**src/rtl/rv_test_monitor_if.sv**
```systemverilog
// Snoop bundle for the end-of-test monitor: register-file write port, retire stream and store bus.
interface rv_test_monitor_if #(
    parameter int unsigned XLEN = 32
);
    logic            rf_we;
    logic [4:0]      rf_waddr;
    logic [XLEN-1:0] rf_wdata;
    logic            retire_valid;
    logic [31:0]     retire_instr;
    logic            st_valid;
    logic [XLEN-1:0] st_addr;
    logic [XLEN-1:0] st_data;

    modport master (
        output rf_we, rf_waddr, rf_wdata,
        output retire_valid, retire_instr,
        output st_valid, st_addr, st_data
    );

    modport slave (
        input rf_we, rf_waddr, rf_wdata,
        input retire_valid, retire_instr,
        input st_valid, st_addr, st_data
    );
endinterface

```
**src/rtl/rv_test_monitor.sv**
```systemverilog
// Event-driven end-of-test monitor: detects ecall/gp or tohost termination,
// reports pass/fail/timeout with the failing test number and cycle/instret statistics.
module rv_test_monitor #(
    parameter int unsigned     XLEN           = 32,
    parameter int unsigned     STATUS_REG     = 3,
    parameter logic [XLEN-1:0] TOHOST_ADDR    = XLEN'(32'h0000_1000),
    parameter int unsigned     TIMEOUT_CYCLES = 100000,
    parameter int unsigned     CNT_W          = 32
) (
    input  logic                clk_sys,
    input  logic                rst,
    input  logic                start,
    input  logic                mode,
    rv_test_monitor_if.slave    bus,
    output logic                busy,
    output logic                done,
    output logic                pass,
    output logic                fail,
    output logic                timeout,
    output logic [XLEN-2:0]     test_num,
    output logic [XLEN-1:0]     status_val,
    output logic [CNT_W-1:0]    cycle_count,
    output logic [CNT_W-1:0]    instret_count
);
    localparam logic [31:0] ECALL_INSTR = 32'h0000_0073;
    localparam logic [4:0]  STATUS_IDX  = 5'(STATUS_REG);
    localparam logic [63:0] TO_LAST     = 64'(TIMEOUT_CYCLES) - 64'd1;

    typedef enum logic [1:0] {
        ST_IDLE = 2'd0,
        ST_RUN  = 2'd1,
        ST_DONE = 2'd2
    } state_e;

    state_e            state_q, state_d;
    logic              mode_q, mode_d;
    logic              busy_q, busy_d;
    logic              done_q, done_d;
    logic              pass_q, pass_d;
    logic              fail_q, fail_d;
    logic              timeout_q, timeout_d;
    logic [XLEN-2:0]   test_num_q, test_num_d;
    logic [XLEN-1:0]   status_q, status_d;
    logic [CNT_W-1:0]  cyc_q, cyc_d;
    logic [CNT_W-1:0]  ins_q, ins_d;

    logic              sh_wr;
    logic              ev_ecall;
    logic              ev_tohost;
    logic [XLEN-1:0]   v;

    // Writes to x0 never update the shadow, even if x0 is the watched register.
    assign sh_wr     = bus.rf_we && (bus.rf_waddr != 5'd0) && (bus.rf_waddr == STATUS_IDX);
    assign ev_ecall  = !mode_q && bus.retire_valid && (bus.retire_instr == ECALL_INSTR);
    assign ev_tohost = mode_q && bus.st_valid && (bus.st_addr == TOHOST_ADDR)
                       && (bus.st_data != '0);
    assign v         = mode_q ? bus.st_data : (sh_wr ? bus.rf_wdata : status_q);

    always_ff @(posedge clk_sys) begin
        if (rst) begin
            state_q    <= ST_IDLE;
            mode_q     <= 1'b0;
            busy_q     <= 1'b0;
            done_q     <= 1'b0;
            pass_q     <= 1'b0;
            fail_q     <= 1'b0;
            timeout_q  <= 1'b0;
            test_num_q <= '0;
            status_q   <= '0;
            cyc_q      <= '0;
            ins_q      <= '0;
        end else begin
            state_q    <= state_d;
            mode_q     <= mode_d;
            busy_q     <= busy_d;
            done_q     <= done_d;
            pass_q     <= pass_d;
            fail_q     <= fail_d;
            timeout_q  <= timeout_d;
            test_num_q <= test_num_d;
            status_q   <= status_d;
            cyc_q      <= cyc_d;
            ins_q      <= ins_d;
        end
    end

    always_comb begin
        state_d    = state_q;
        mode_d     = mode_q;
        done_d     = done_q;
        pass_d     = pass_q;
        fail_d     = fail_q;
        timeout_d  = timeout_q;
        test_num_d = test_num_q;
        status_d   = status_q;
        cyc_d      = cyc_q;
        ins_d      = ins_q;

        if (state_q == ST_RUN) begin
            if (cyc_q != '1) cyc_d = cyc_q + CNT_W'(1);
            if (bus.retire_valid && (ins_q != '1)) ins_d = ins_q + CNT_W'(1);
            if (sh_wr) status_d = bus.rf_wdata;

            // A termination event in the final timeout cycle wins over the timeout.
            if (ev_ecall || ev_tohost) begin
                if (ev_tohost) status_d = bus.st_data;
                state_d = ST_DONE;
                done_d  = 1'b1;
                if (v == XLEN'(1)) begin
                    pass_d = 1'b1;
                end else begin
                    fail_d     = 1'b1;
                    test_num_d = v[XLEN-1:1];
                end
            end else if (64'(cyc_q) == TO_LAST) begin
                state_d   = ST_DONE;
                done_d    = 1'b1;
                timeout_d = 1'b1;
            end
        end

        if (start) begin
            state_d    = ST_RUN;
            mode_d     = mode;
            done_d     = 1'b0;
            pass_d     = 1'b0;
            fail_d     = 1'b0;
            timeout_d  = 1'b0;
            test_num_d = '0;
            status_d   = '0;
            cyc_d      = '0;
            ins_d      = '0;
        end

        busy_d = (state_d == ST_RUN);
    end

    assign busy          = busy_q;
    assign done          = done_q;
    assign pass          = pass_q;
    assign fail          = fail_q;
    assign timeout       = timeout_q;
    assign test_num      = test_num_q;
    assign status_val    = status_q;
    assign cycle_count   = cyc_q;
    assign instret_count = ins_q;
endmodule
```
**src/flat_wrapper.sv**
```systemverilog
// flat-port wrapper written by rule: the top's interface ports become plain ports
module rv_test_monitor_flat 
#(
    parameter int unsigned     XLEN           = 32,
    parameter int unsigned     STATUS_REG     = 3,
    parameter logic [XLEN-1:0] TOHOST_ADDR    = XLEN'(32'h0000_1000),
    parameter int unsigned     TIMEOUT_CYCLES = 100000,
    parameter int unsigned     CNT_W          = 32
)
  (clk_sys, rst, start, mode, busy, done, pass, fail, timeout, test_num, status_val, cycle_count, instret_count, bus_rf_we, bus_rf_waddr, bus_rf_wdata, bus_retire_valid, bus_retire_instr, bus_st_valid, bus_st_addr, bus_st_data);
  rv_test_monitor_if #(.XLEN(XLEN)) bus_i ();
  input  logic clk_sys;
  input  logic rst;
  input  logic start;
  input  logic mode;
  output logic busy;
  output logic done;
  output logic pass;
  output logic fail;
  output logic timeout;
  output logic [XLEN-2:0] test_num;
  output logic [XLEN-1:0] status_val;
  output logic [CNT_W-1:0] cycle_count;
  output logic [CNT_W-1:0] instret_count;
  input wire logic [$bits(bus_i.rf_we)-1:0] bus_rf_we;
  input wire logic [$bits(bus_i.rf_waddr)-1:0] bus_rf_waddr;
  input wire logic [$bits(bus_i.rf_wdata)-1:0] bus_rf_wdata;
  input wire logic [$bits(bus_i.retire_valid)-1:0] bus_retire_valid;
  input wire logic [$bits(bus_i.retire_instr)-1:0] bus_retire_instr;
  input wire logic [$bits(bus_i.st_valid)-1:0] bus_st_valid;
  input wire logic [$bits(bus_i.st_addr)-1:0] bus_st_addr;
  input wire logic [$bits(bus_i.st_data)-1:0] bus_st_data;
  assign bus_i.rf_we = bus_rf_we;
  assign bus_i.rf_waddr = bus_rf_waddr;
  assign bus_i.rf_wdata = bus_rf_wdata;
  assign bus_i.retire_valid = bus_retire_valid;
  assign bus_i.retire_instr = bus_retire_instr;
  assign bus_i.st_valid = bus_st_valid;
  assign bus_i.st_addr = bus_st_addr;
  assign bus_i.st_data = bus_st_data;
  rv_test_monitor #(.XLEN(XLEN), .STATUS_REG(STATUS_REG), .TOHOST_ADDR(TOHOST_ADDR), .TIMEOUT_CYCLES(TIMEOUT_CYCLES), .CNT_W(CNT_W)) u_core (.clk_sys(clk_sys), .rst(rst), .start(start), .mode(mode), .bus(bus_i), .busy(busy), .done(done), .pass(pass), .fail(fail), .timeout(timeout), .test_num(test_num), .status_val(status_val), .cycle_count(cycle_count), .instret_count(instret_count));
endmodule
```
**config.mk**
```make
export PLATFORM = asap7
export DESIGN_NAME = rv_test_monitor_flat
export DESIGN_NICKNAME = d
export VERILOG_FILES = /design/src/rtl/rv_test_monitor_if.sv /design/src/rtl/rv_test_monitor.sv /design/src/flat_wrapper.sv
export SDC_FILE = /design/constraint.sdc
export NUM_CORES = 1
export LEC_CHECK = 0
export BUFFER_PORTS_ARGS = -buffer_cell BUFx2_ASAP7_75t_R
export CAP_MARGIN = 20
export CORE_UTILIZATION = 40
export CORNER = TC
export CTS_BUF_LIST = BUFx2_ASAP7_75t_R
export DETAILED_ROUTE_END_ITERATION = 6
export PLACE_DENSITY_LB_ADDON = 0.25
export SYNTH_ARGS = -nofsm -noshare
export SYNTH_HDL_FRONTEND = slang
export SYNTH_SLANG_ARGS = --single-unit
```
**constraint.sdc**
```tcl
# times in ps, capacitances in fF
create_clock -name clk_sys -period 940 [get_ports clk_sys]
set_input_delay 188 -clock clk_sys [delete_from_list [all_inputs] [get_ports clk_sys]]
set_output_delay 188 -clock clk_sys [all_outputs]
set_load 2 [all_outputs]
```
==> impl_results.md, run 1 <==
- Via count: 10.2k
- Synth Flop Type: DFFHQNx1
- Worst-Margin Slew: roughly 240 ps
- Row count: 63
- Layout net count: roughly 1.3k
- Final WS setup: 269 ps
- Post-synthesis sequential area ratio: ~33%
- FMAX: roughly 1500 MHz
- Setup bufs post-CTS: 0
- Worst-case clock skew: ~9.4 ps
- Max rail drop VDD: around 0.64 mV
- Critical path cell sequence: INVx2 -> AO211x2 -> AND4x1 -> AND5x1 -> AND5x1 -> AND4x1 -> BUFx3 -> OA211x2 -> AO21x1
- CP max stage delay: roughly 140 ps
- Vias in the first global route: around 9.4k
- Die Height: 19.1 um
- GRT Residual Overflow: 0
- Setup crit end kind: flip-flop
- Die width: roughly 19 um
- Rel. slew slack: approximately a quarter
- CTS tree: built
- Synth Register Bits: roughly 140
- R2R setup slack: between 200 and 300 ps
- Share of cells above drive strength 1: between 30 and 40%
- LEAKAGE: ~0.13 uW
- # DRC: 0
- Syn Inst Count: roughly 970
- Largest net degree at the start of global routing: 95
- Routed vias/inst: approximately 7.6
- Die ar.: 366 um2
- PD cells: between 2000 and 2500 nW/um2
- WS Path Type: reg2reg
- I/O Buffers: 271
- CP required: slightly above 1000 ps
- TritonCTS buffer count: 17
- Cell variety after synth: 32
- CP Max Fanout: 48
- Final setup viols: 0
- Initial Utilization: 40.5%
- Final Critical Period: 671 ps
- Clk buf depth: 2
- Router iterations before antenna repair: 6
- Root Buffer: BUFx2
- Core area: 290 um2
- YS warnings: 1
- Post-route ant nets: 0
- WL/cell: 2.45 um
- Critical Path Start Type: flip-flop
- Final TNS setup: 0 ps
- CTS clk-pin slew, worst paths: a little under 40 ps
- Gpl congestion: approximately 0.6
- H-tree depth: 4
- Detailed Place HPWL: around 2.5 mm
- Post-Place Cell Area: about 140 um2
- Slew Viols, Final: 0
- Ports: around 270
- Synthesized area per cell: approximately 0.12 um2
- Design area: ~140 um2
- Syn Nets: 1114
- Async S/R FF share, synth: 0%
- Clock sinks: around 140
- HP Class: reg2reg
- Commonest non-fill, non-tap cells in the layout: 288 x BUFx2, 171 x INVx1, 134 x DFFHQNx1
- Iter 0 DRT Violations: between 300 and 400
- RSZ-0062 raised after global routing: no
- CTS resizes: 0
- Fin. Hold Viols: 0
- Period utilization: a little under three quarters
- Cell Area, Synth: between 100 and 150 um2
- Diodes inserted: 0
- Commonest non-fill, non-tap cell in the layout: BUFx2
- First-pass GRT wire length: 4.96 mm
- Crit path arrival time: 742 ps
- Total GRT Usage: a little over a tenth
- DP Worst Slack: between 200 and 250 ps
- Slowest stage cell, crit path: DFFHQNx2
- Post-cts hold buffer count: 0
- Drt total wl: between 3 and 4 mm
- Outcome: finished, final reports clean
- Area Overhead vs Synth: 18.3%
- Number of max-cap violations: 0
- Latest clock arrival within the worst-skew pair: 87 ps
worst paths after layout:
check                                                  endpoint  cells after the start                         from
worst max register to register  u_core.test_num[4]$_SDFFE_PP0P_                      9   u_core.mode_q$_SDFFE_PP0P_
worst min-delay path                u_core.timeout$_SDFFE_PP0P_                      1  u_core.timeout$_SDFFE_PP0P_
worst min register to register      u_core.timeout$_SDFFE_PP0P_                      1  u_core.timeout$_SDFFE_PP0P_
worst max-delay path            u_core.test_num[4]$_SDFFE_PP0P_                      9   u_core.mode_q$_SDFFE_PP0P_
registers in the layout, summed over array words and instances (netlist names):
| name | cells |
|---|---|
| u_core.pass | 1 |
| u_core.done | 1 |
| u_core.instret_count | 32 |
| u_core.cycle_count | 32 |
| u_core.fail | 1 |
| u_core.mode_q | 1 |
| u_core.test_num | 31 |
| u_core.timeout | 1 |
| u_core.state_q | 2 |
| u_core.busy | 1 |
| u_core.status_val | 32 |
cells by family (layout without fill, tap and decap cells):
| kind of cell | Yosys count | in the layout | share of synthesized area [%] |
|---|---|---|---|
| AOI/OAI and AO/OA | 231 | 231 | 25.3 |
| xor gates and xnor gates | 13 | 13 | 1.79 |
| buffers and inverters | 236 | 479 | 10.8 |
| DFF | 135 | 135 | 33.5 |
| and+or+nand+nor | 359 | 359 | 28.6 |
stage by stage:
step / util (%) / total power [uW] / hold WS [ps] / cells
2_1_floorplan: - / 200 / 51.9 / 974
3_3_place_gp: 47.0 / 216 / 53.4 / 1312
3_5_place_dp: 47.0 / 216 / 53.7 / 1312
4_1_cts: 47.9 / 308 / 52.4 / 1343
5_1_grt: 47.9 / 315 / 54.5 / 1343
6_report: 47.9 / 307 / 52.4 / 1343
synthesized netlist by cell type (4+ instances only):
cell type	n	area share, %
AND2x2	39	2.9
INVx1	171	6.4
NAND2x1	56	4.2
XNOR2x2	12	1.6
AND5x1	8	0.79
OR2x2	28	2.1
AO221x1	34	4.2
NOR2x1	26	1.9
OA21x2	6	0.52
OR5x1	30	3.0
AND4x1	15	1.3
OAI21x1	23	2.3
AOI22x1	4	0.50
OR3x1	46	3.4
DFFHQNx1	135	33
AND3x1	57	4.2
BUFx3	5	0.37
OAI22x1	39	4.8
AO21x1	44	3.3
OA211x2	36	3.6
OR4x1	49	4.3
AOI21x1	28	2.8
AO211x2	16	3.2
BUFx2	55	3.4
worst max-delay path, delay by kind of cell (launching register included):
family	cells	cell delay, ps
AO/OA/AOI/OAI	3	129
buffers and inverters	2	196
flip-flops	1	138
AND/OR/NAND/NOR	4	162
layout make-up:
type | instances | area (um2)
clock buffer | 17 | 1.24
timing repair buffer | 276 | 20.3
sequential | 135 | 39.4
tap | 126 | 3.67
inverter | 172 | 7.54
fill | 1613 | 151
multi-input combinational | 603 | 65.5
clock inverter | 14 | 1.47
metal layers:
metal | vias up | track usage, % | wire [um] | part of all wire (%)
M1 | 3904 | - | - | -
M2 | 5453 | 24.7 | 1280 | 39
M3 | 724 | 19.7 | 1460 | 44
M4 | 144 | 5.09 | 422 | 13
M5 | 0 | 3.05 | 127 | 3.9
M6 | 0 | 0 | 0 | 0
M7 | - | 0 | 0 | 0
where the power goes:
group | switching, uW | total, uW | internal [uW] | leakage (uW)
sequential | 1.36 | 170 | 169 | 0.0296
clock | 72.6 | 98.6 | 26.0 | 0.00264
combinational | 21.9 | 38.0 | 16.0 | 0.0998
No activity file was read; power rests on OpenSTA's default activity.
==> run 2, diff against run 1 <==
Clock period 940 ps to 640 ps, I/O delays scaled along.
==> impl_results.md, run 2 (synthesis gave the netlist of run 1 again) <==
- Die ar.: 366 um2
- Slew Viols, Final: 0
- Commonest non-fill, non-tap cell in the layout: BUFx2
- Clk buf depth: 2
- Critical Path Start Type: flip-flop
- Layout net count: 1357
- Worst-case clock skew: 9.17 ps
- Via count: approximately 10k
- CTS resizes: 0
- Latest clock arrival within the worst-skew pair: 88 ps
- Gpl congestion: 0.599
- Fillers: roughly 1.6k
- Final non-filler cell total: 1356
- LEAKAGE: between 0.1 and 0.15 uW
- Drt total wl: 3.33 mm
- Multi-input logic area: ~66 um2
- Storage cell area: between 30 and 40 um2
- Iter 0 DRT Violations: between 300 and 400
- Final Critical Period: roughly 530 ps
- First-pass GRT wire length: between 4 and 5 mm
- Max rail drop VDD: roughly 1.4 mV
- Row count: 63
- Initial Utilization: 40.5%
- Crit. Startpoint: u_core.mode_q$_SDFFE_PP0P_
- Final setup viols: 0
- Final TNS setup: 0 ps
- Largest net degree at the start of global routing: 61
- Post-Place Cell Area: approximately 140 um2
- Crit path arrival time: about 600 ps
- Fin. Hold Viols: 0
- Ports: between 200 and 300
- Diodes inserted: 0
- Design area: about 140 um2
- CP Max Fanout: 43
- I/O Buffers: between 200 and 300
- Post-cts hold buffer count: 0
- PD cells: 3220 nW/um2
- Total GRT Usage: a little over a tenth
- HP Class: reg2reg
- WL M4: 405 um
- Share of cells above drive strength 1: between 30 and 40%
- CP required: between 700 and 800 ps
- Placed cell count: 1324
- Core area: a little under 300 um2
- Clock sinks: between 100 and 150
- Period utilization: ~82%
- CTS clk-pin slew, worst paths: a little over 40 ps
- Root Buffer: BUFx2
- R2R setup slack: roughly 110 ps
- Final Power: approximately 450 uW
- FF-to-FF Start: u_core.mode_q$_SDFFE_PP0P_
- RSZ-0062 raised after global routing: no
- Top sig layer: M5
- Worst-Margin Slew: approximately 210 ps
- Area Overhead vs Synth: 19.3%
- WS Path Type: reg2reg
- Die Height: 19.1 um
- # DRC: 0
- CTS tree: built
- Commonest non-fill, non-tap cells in the layout: 289 x BUFx2, 171 x INVx1, 134 x DFFHQNx1
- WHS: roughly 52 ps
- Number of max-cap violations: 0
- WL/cell: 2.46 um
- Setup bufs post-CTS: 0
- FMAX: about 1900 MHz
- DRT M2 WL: approximately 1.3 mm
- Detailed Place HPWL: ~2.6 mm
- GRT Residual Overflow: 0
- Outcome: finished, final reports clean
- Routed vias/inst: about 7.6
- HP Start: u_core.timeout$_SDFFE_PP0P_
- Setup crit end kind: flip-flop
- Post-route ant nets: 0
- Router iterations before antenna repair: 4
- TritonCTS buffer count: 17
- H-tree depth: 4
- Vias in the first global route: around 9.4k
- Die width: 19.1 um
- M3 WL: about 1.5 mm
- Rel. slew slack: between 30% and 40%
## run 2: worst paths after layout
check                                      to  depth (start not counted)
setup / recovery     u_core.fail$_SDFFE_PP0P_                          9
hold / removal    u_core.timeout$_SDFFE_PP0P_                          1
setup reg to reg     u_core.fail$_SDFFE_PP0P_                          9
hold reg to reg   u_core.timeout$_SDFFE_PP0P_                          1
## run 2: layer usage
| metal | track usage (%) | vias up |
|---|---|---|
| M1 | - | 3928 |
| M2 | 25.6 | 5432 |
| M3 | 19.8 | 835 |
| M4 | 4.34 | 171 |
| M5 | 3.78 | 0 |
| M6 | 0 | 0 |
| M7 | 0 | - |
## run 2: layout make-up
class                   count  area share, %
inverters                 172           5.38
clock inverters            14           1.04
multi-input cells         603           46.7
clock buffers              18          0.936
well taps                 126           2.62
flip-flops and latches    135           28.1
repair buffers            288           15.2
## run 2: metrics by stage
| stage | setup slack (ps) | util [%] |
|---|---|---|
| after global placement | 58.8 | 47.4 |
| after detailed placement | 57.7 | 47.4 |
| after floorplan | 171 | - |
| after global routing | 108 | 48.3 |
| final | 112 | 48.3 |
| after CTS | 131 | 48.3 |
## run 2: critical path: stages, from the launching register on
cell      delay, ps
DFFHQNx2         70
BUFx3            54
NAND2x1          34
OR5x1            29
AND4x1           37
AND5x1           45
AND5x1           39
AND4x1           67
NOR2x1           80
OA21x2           46
## run 2: power by group
group          switching (uW)  total [uW]  internal (uW)
logic                    33.1        57.1           23.9
registers               0.580         248            248
clock network             107         147           39.5
==> run 3, diff against run 2 <==
Clock period 640 ps to 420 ps, I/O delays scaled along.
==> impl_results.md, run 3 (synthesis gave the netlist of run 1 again) <==
- Final Critical Period: roughly 420 ps
- Design area: ~150 um2
- CP Max Fanout: 9
- # DRC: 0
- Detailed Place HPWL: 2.60 mm
- Commonest non-fill, non-tap cells in the layout: 289 x BUFx2, 171 x INVx1, 134 x DFFHQNx1
- Crit. Startpoint: u_core.mode_q$_SDFFE_PP0P_
- Gpl congestion: 0.601
- WHS: approximately 10 ps
- Die Height: between 15 and 20 um
- Post-Place Cell Area: approximately 140 um2
- LEAKAGE: roughly 0.15 uW
- Most frequent CP cell: AND5x1
- Die ar.: between 300 and 400 um2
- Number of max-cap violations: 0
- DP Worst Slack: -37.6 ps
- Post-cts hold buffer count: 0
- CTS tree: built
- Total GRT Usage: between 10% and 20%
- Critical path cell sequence: INVx4 -> BUFx3 -> AO211x2 -> AND4x1 -> AND5x1 -> AND5x1 -> AND4x2 -> BUFx4f -> OA211x2 -> AO21x1
- Critical Path Start Type: flip-flop
- Die width: roughly 19 um
- Largest net degree at the start of global routing: 95
- Router iterations before antenna repair: 4
- HP Class: in2reg
- Drt total wl: 3.33 mm
- TritonCTS buffer count: 17
- Vias in the first global route: 9695
- Period utilization: 99.0%
- Share of cells above drive strength 1: 41.5%
- Slowest stage cell, crit path: DFFHQNx2
- Ports: 272
- First-pass GRT wire length: roughly 5.1 mm
- Switching share of total power: between 30 and 40%
- H-tree depth: 4
- Row count: between 60 and 70
- Post-route ant nets: 0
- CP max stage delay: ~89 ps
- Outcome: finished, final reports clean
- Area Overhead vs Synth: 26.1%
- I/O Buffers: around 270
- Slew Viols, Final: 0
- Diodes inserted: 0
- Layout net count: 1437
- Commonest non-fill, non-tap cell in the layout: BUFx2
- Fin. Hold Viols: 0
- Sequential Power Share: a little under three fifths
- Worst-case clock skew: slightly below 9 ps
- Final setup viols: 0
- Core area: a little under 300 um2
- CP required: 493 ps
- Internal: between 400 and 500 uW
- Rel. slew slack: about a third
- Via count: around 11k
- PD cells: roughly 4600 nW/um2
- HP Start: rst
- Worst-Margin Slew: roughly 210 ps
- Gate power share: 14.8%
- CTS clk-pin slew, worst paths: ~40 ps
- Latest clock arrival within the worst-skew pair: around 87 ps
- Switching power total: around 210 uW
- RSZ-0062 raised after global routing: yes
- Fillers: about 1.6k
- GRT Residual Overflow: 0
- Iter 0 DRT Violations: between 300 and 400
- Clock sinks: approximately 140
- Setup crit end kind: flip-flop
- Crit path arrival time: around 490 ps
- WS Path Type: reg2reg
- Final Power: 688 uW
- WL/cell: between 2 and 2.5 um
- Root Buffer: BUFx2
- Routed vias/inst: around 7.4
- FMAX: 2400 MHz
- Clk buf depth: 2
- Final WS setup: between 4 and 5 ps
- Initial Utilization: around two fifths
- Clk network pwr share: just over 30%
- FF-to-FF Start: u_core.mode_q$_SDFFE_PP0P_
- Max rail drop VDD: between 1.5 and 2 mV
[run 3: area by class of cell]
class	instances	area (um2)	area share, %
tap	126	3.67	2.48
inverter	172	7.57	5.10
multi-input combinational	603	65.6	44.2
clock inverter	13	1.24	0.836
sequential	135	39.4	26.6
timing repair buffer	368	29.6	20.0
clock buffer	17	1.24	0.836
[run 3: worst paths after layout]
| check | slack (ps) | endpoint | depth (start not counted) |
|---|---|---|---|
| max | 4 | u_core.test_num[28]$_SDFFE_PP0P_ | 10 |
| min | 10 | u_core.mode_q$_SDFFE_PP0P_ | 2 |
| min reg2reg | 52 | u_core.timeout$_SDFFE_PP0P_ | 1 |
| max reg2reg | 4 | u_core.test_num[28]$_SDFFE_PP0P_ | 10 |
[run 3: through the flow]
step           std cells  setup TNS [ps]  utilization [%]
6_report            1434               0             51.1
5_1_grt             1434           -15.1             51.1
4_1_cts             1429           -3.79             50.8
3_5_place_dp        1398            -995             49.9
3_3_place_gp        1398            -815             49.9
2_1_floorplan        974           -31.0                -
[run 3: worst max-delay path, delay by kind of cell, from the launching register on]
kind                   cells  cell delay (ps)
buffers and inverters      3               81
AOI/OAI and AO/OA          3               68
DFF                        1               89
and+or+nand+nor            4              161
[run 3: per-layer routing]
metal | vias to the layer above | global-route usage (%) | wire, um
M7 | - | 0 | 0
M6 | 0 | 0 | 0
M5 | 0 | 3.75 | 164
M4 | 172 | 4.53 | 430
M3 | 810 | 19.8 | 1450
M2 | 5614 | 25.4 | 1280
M1 | 4086 | - | -
[run 3: power by group through the flow]
stage	registers [uW]	clock network (uW)	logic [uW]
finish	379	207	101
global route	379	221	105
CTS	379	210	99.1
detailed placement	396	0	98.5
global placement	396	0	98.2
floorplan	396	0	50.6
[run 3: repair_timing]
| item | 4_1_cts | 5_1_grt |
|---|---|---|
| resized for setup | 6 | 10 |
| pin swaps | 0 | 2 |
| setup endpoints to repair | 32 | 55 |
| cloned | 0 | 1 |
| setup buffers | 1 | 4 |
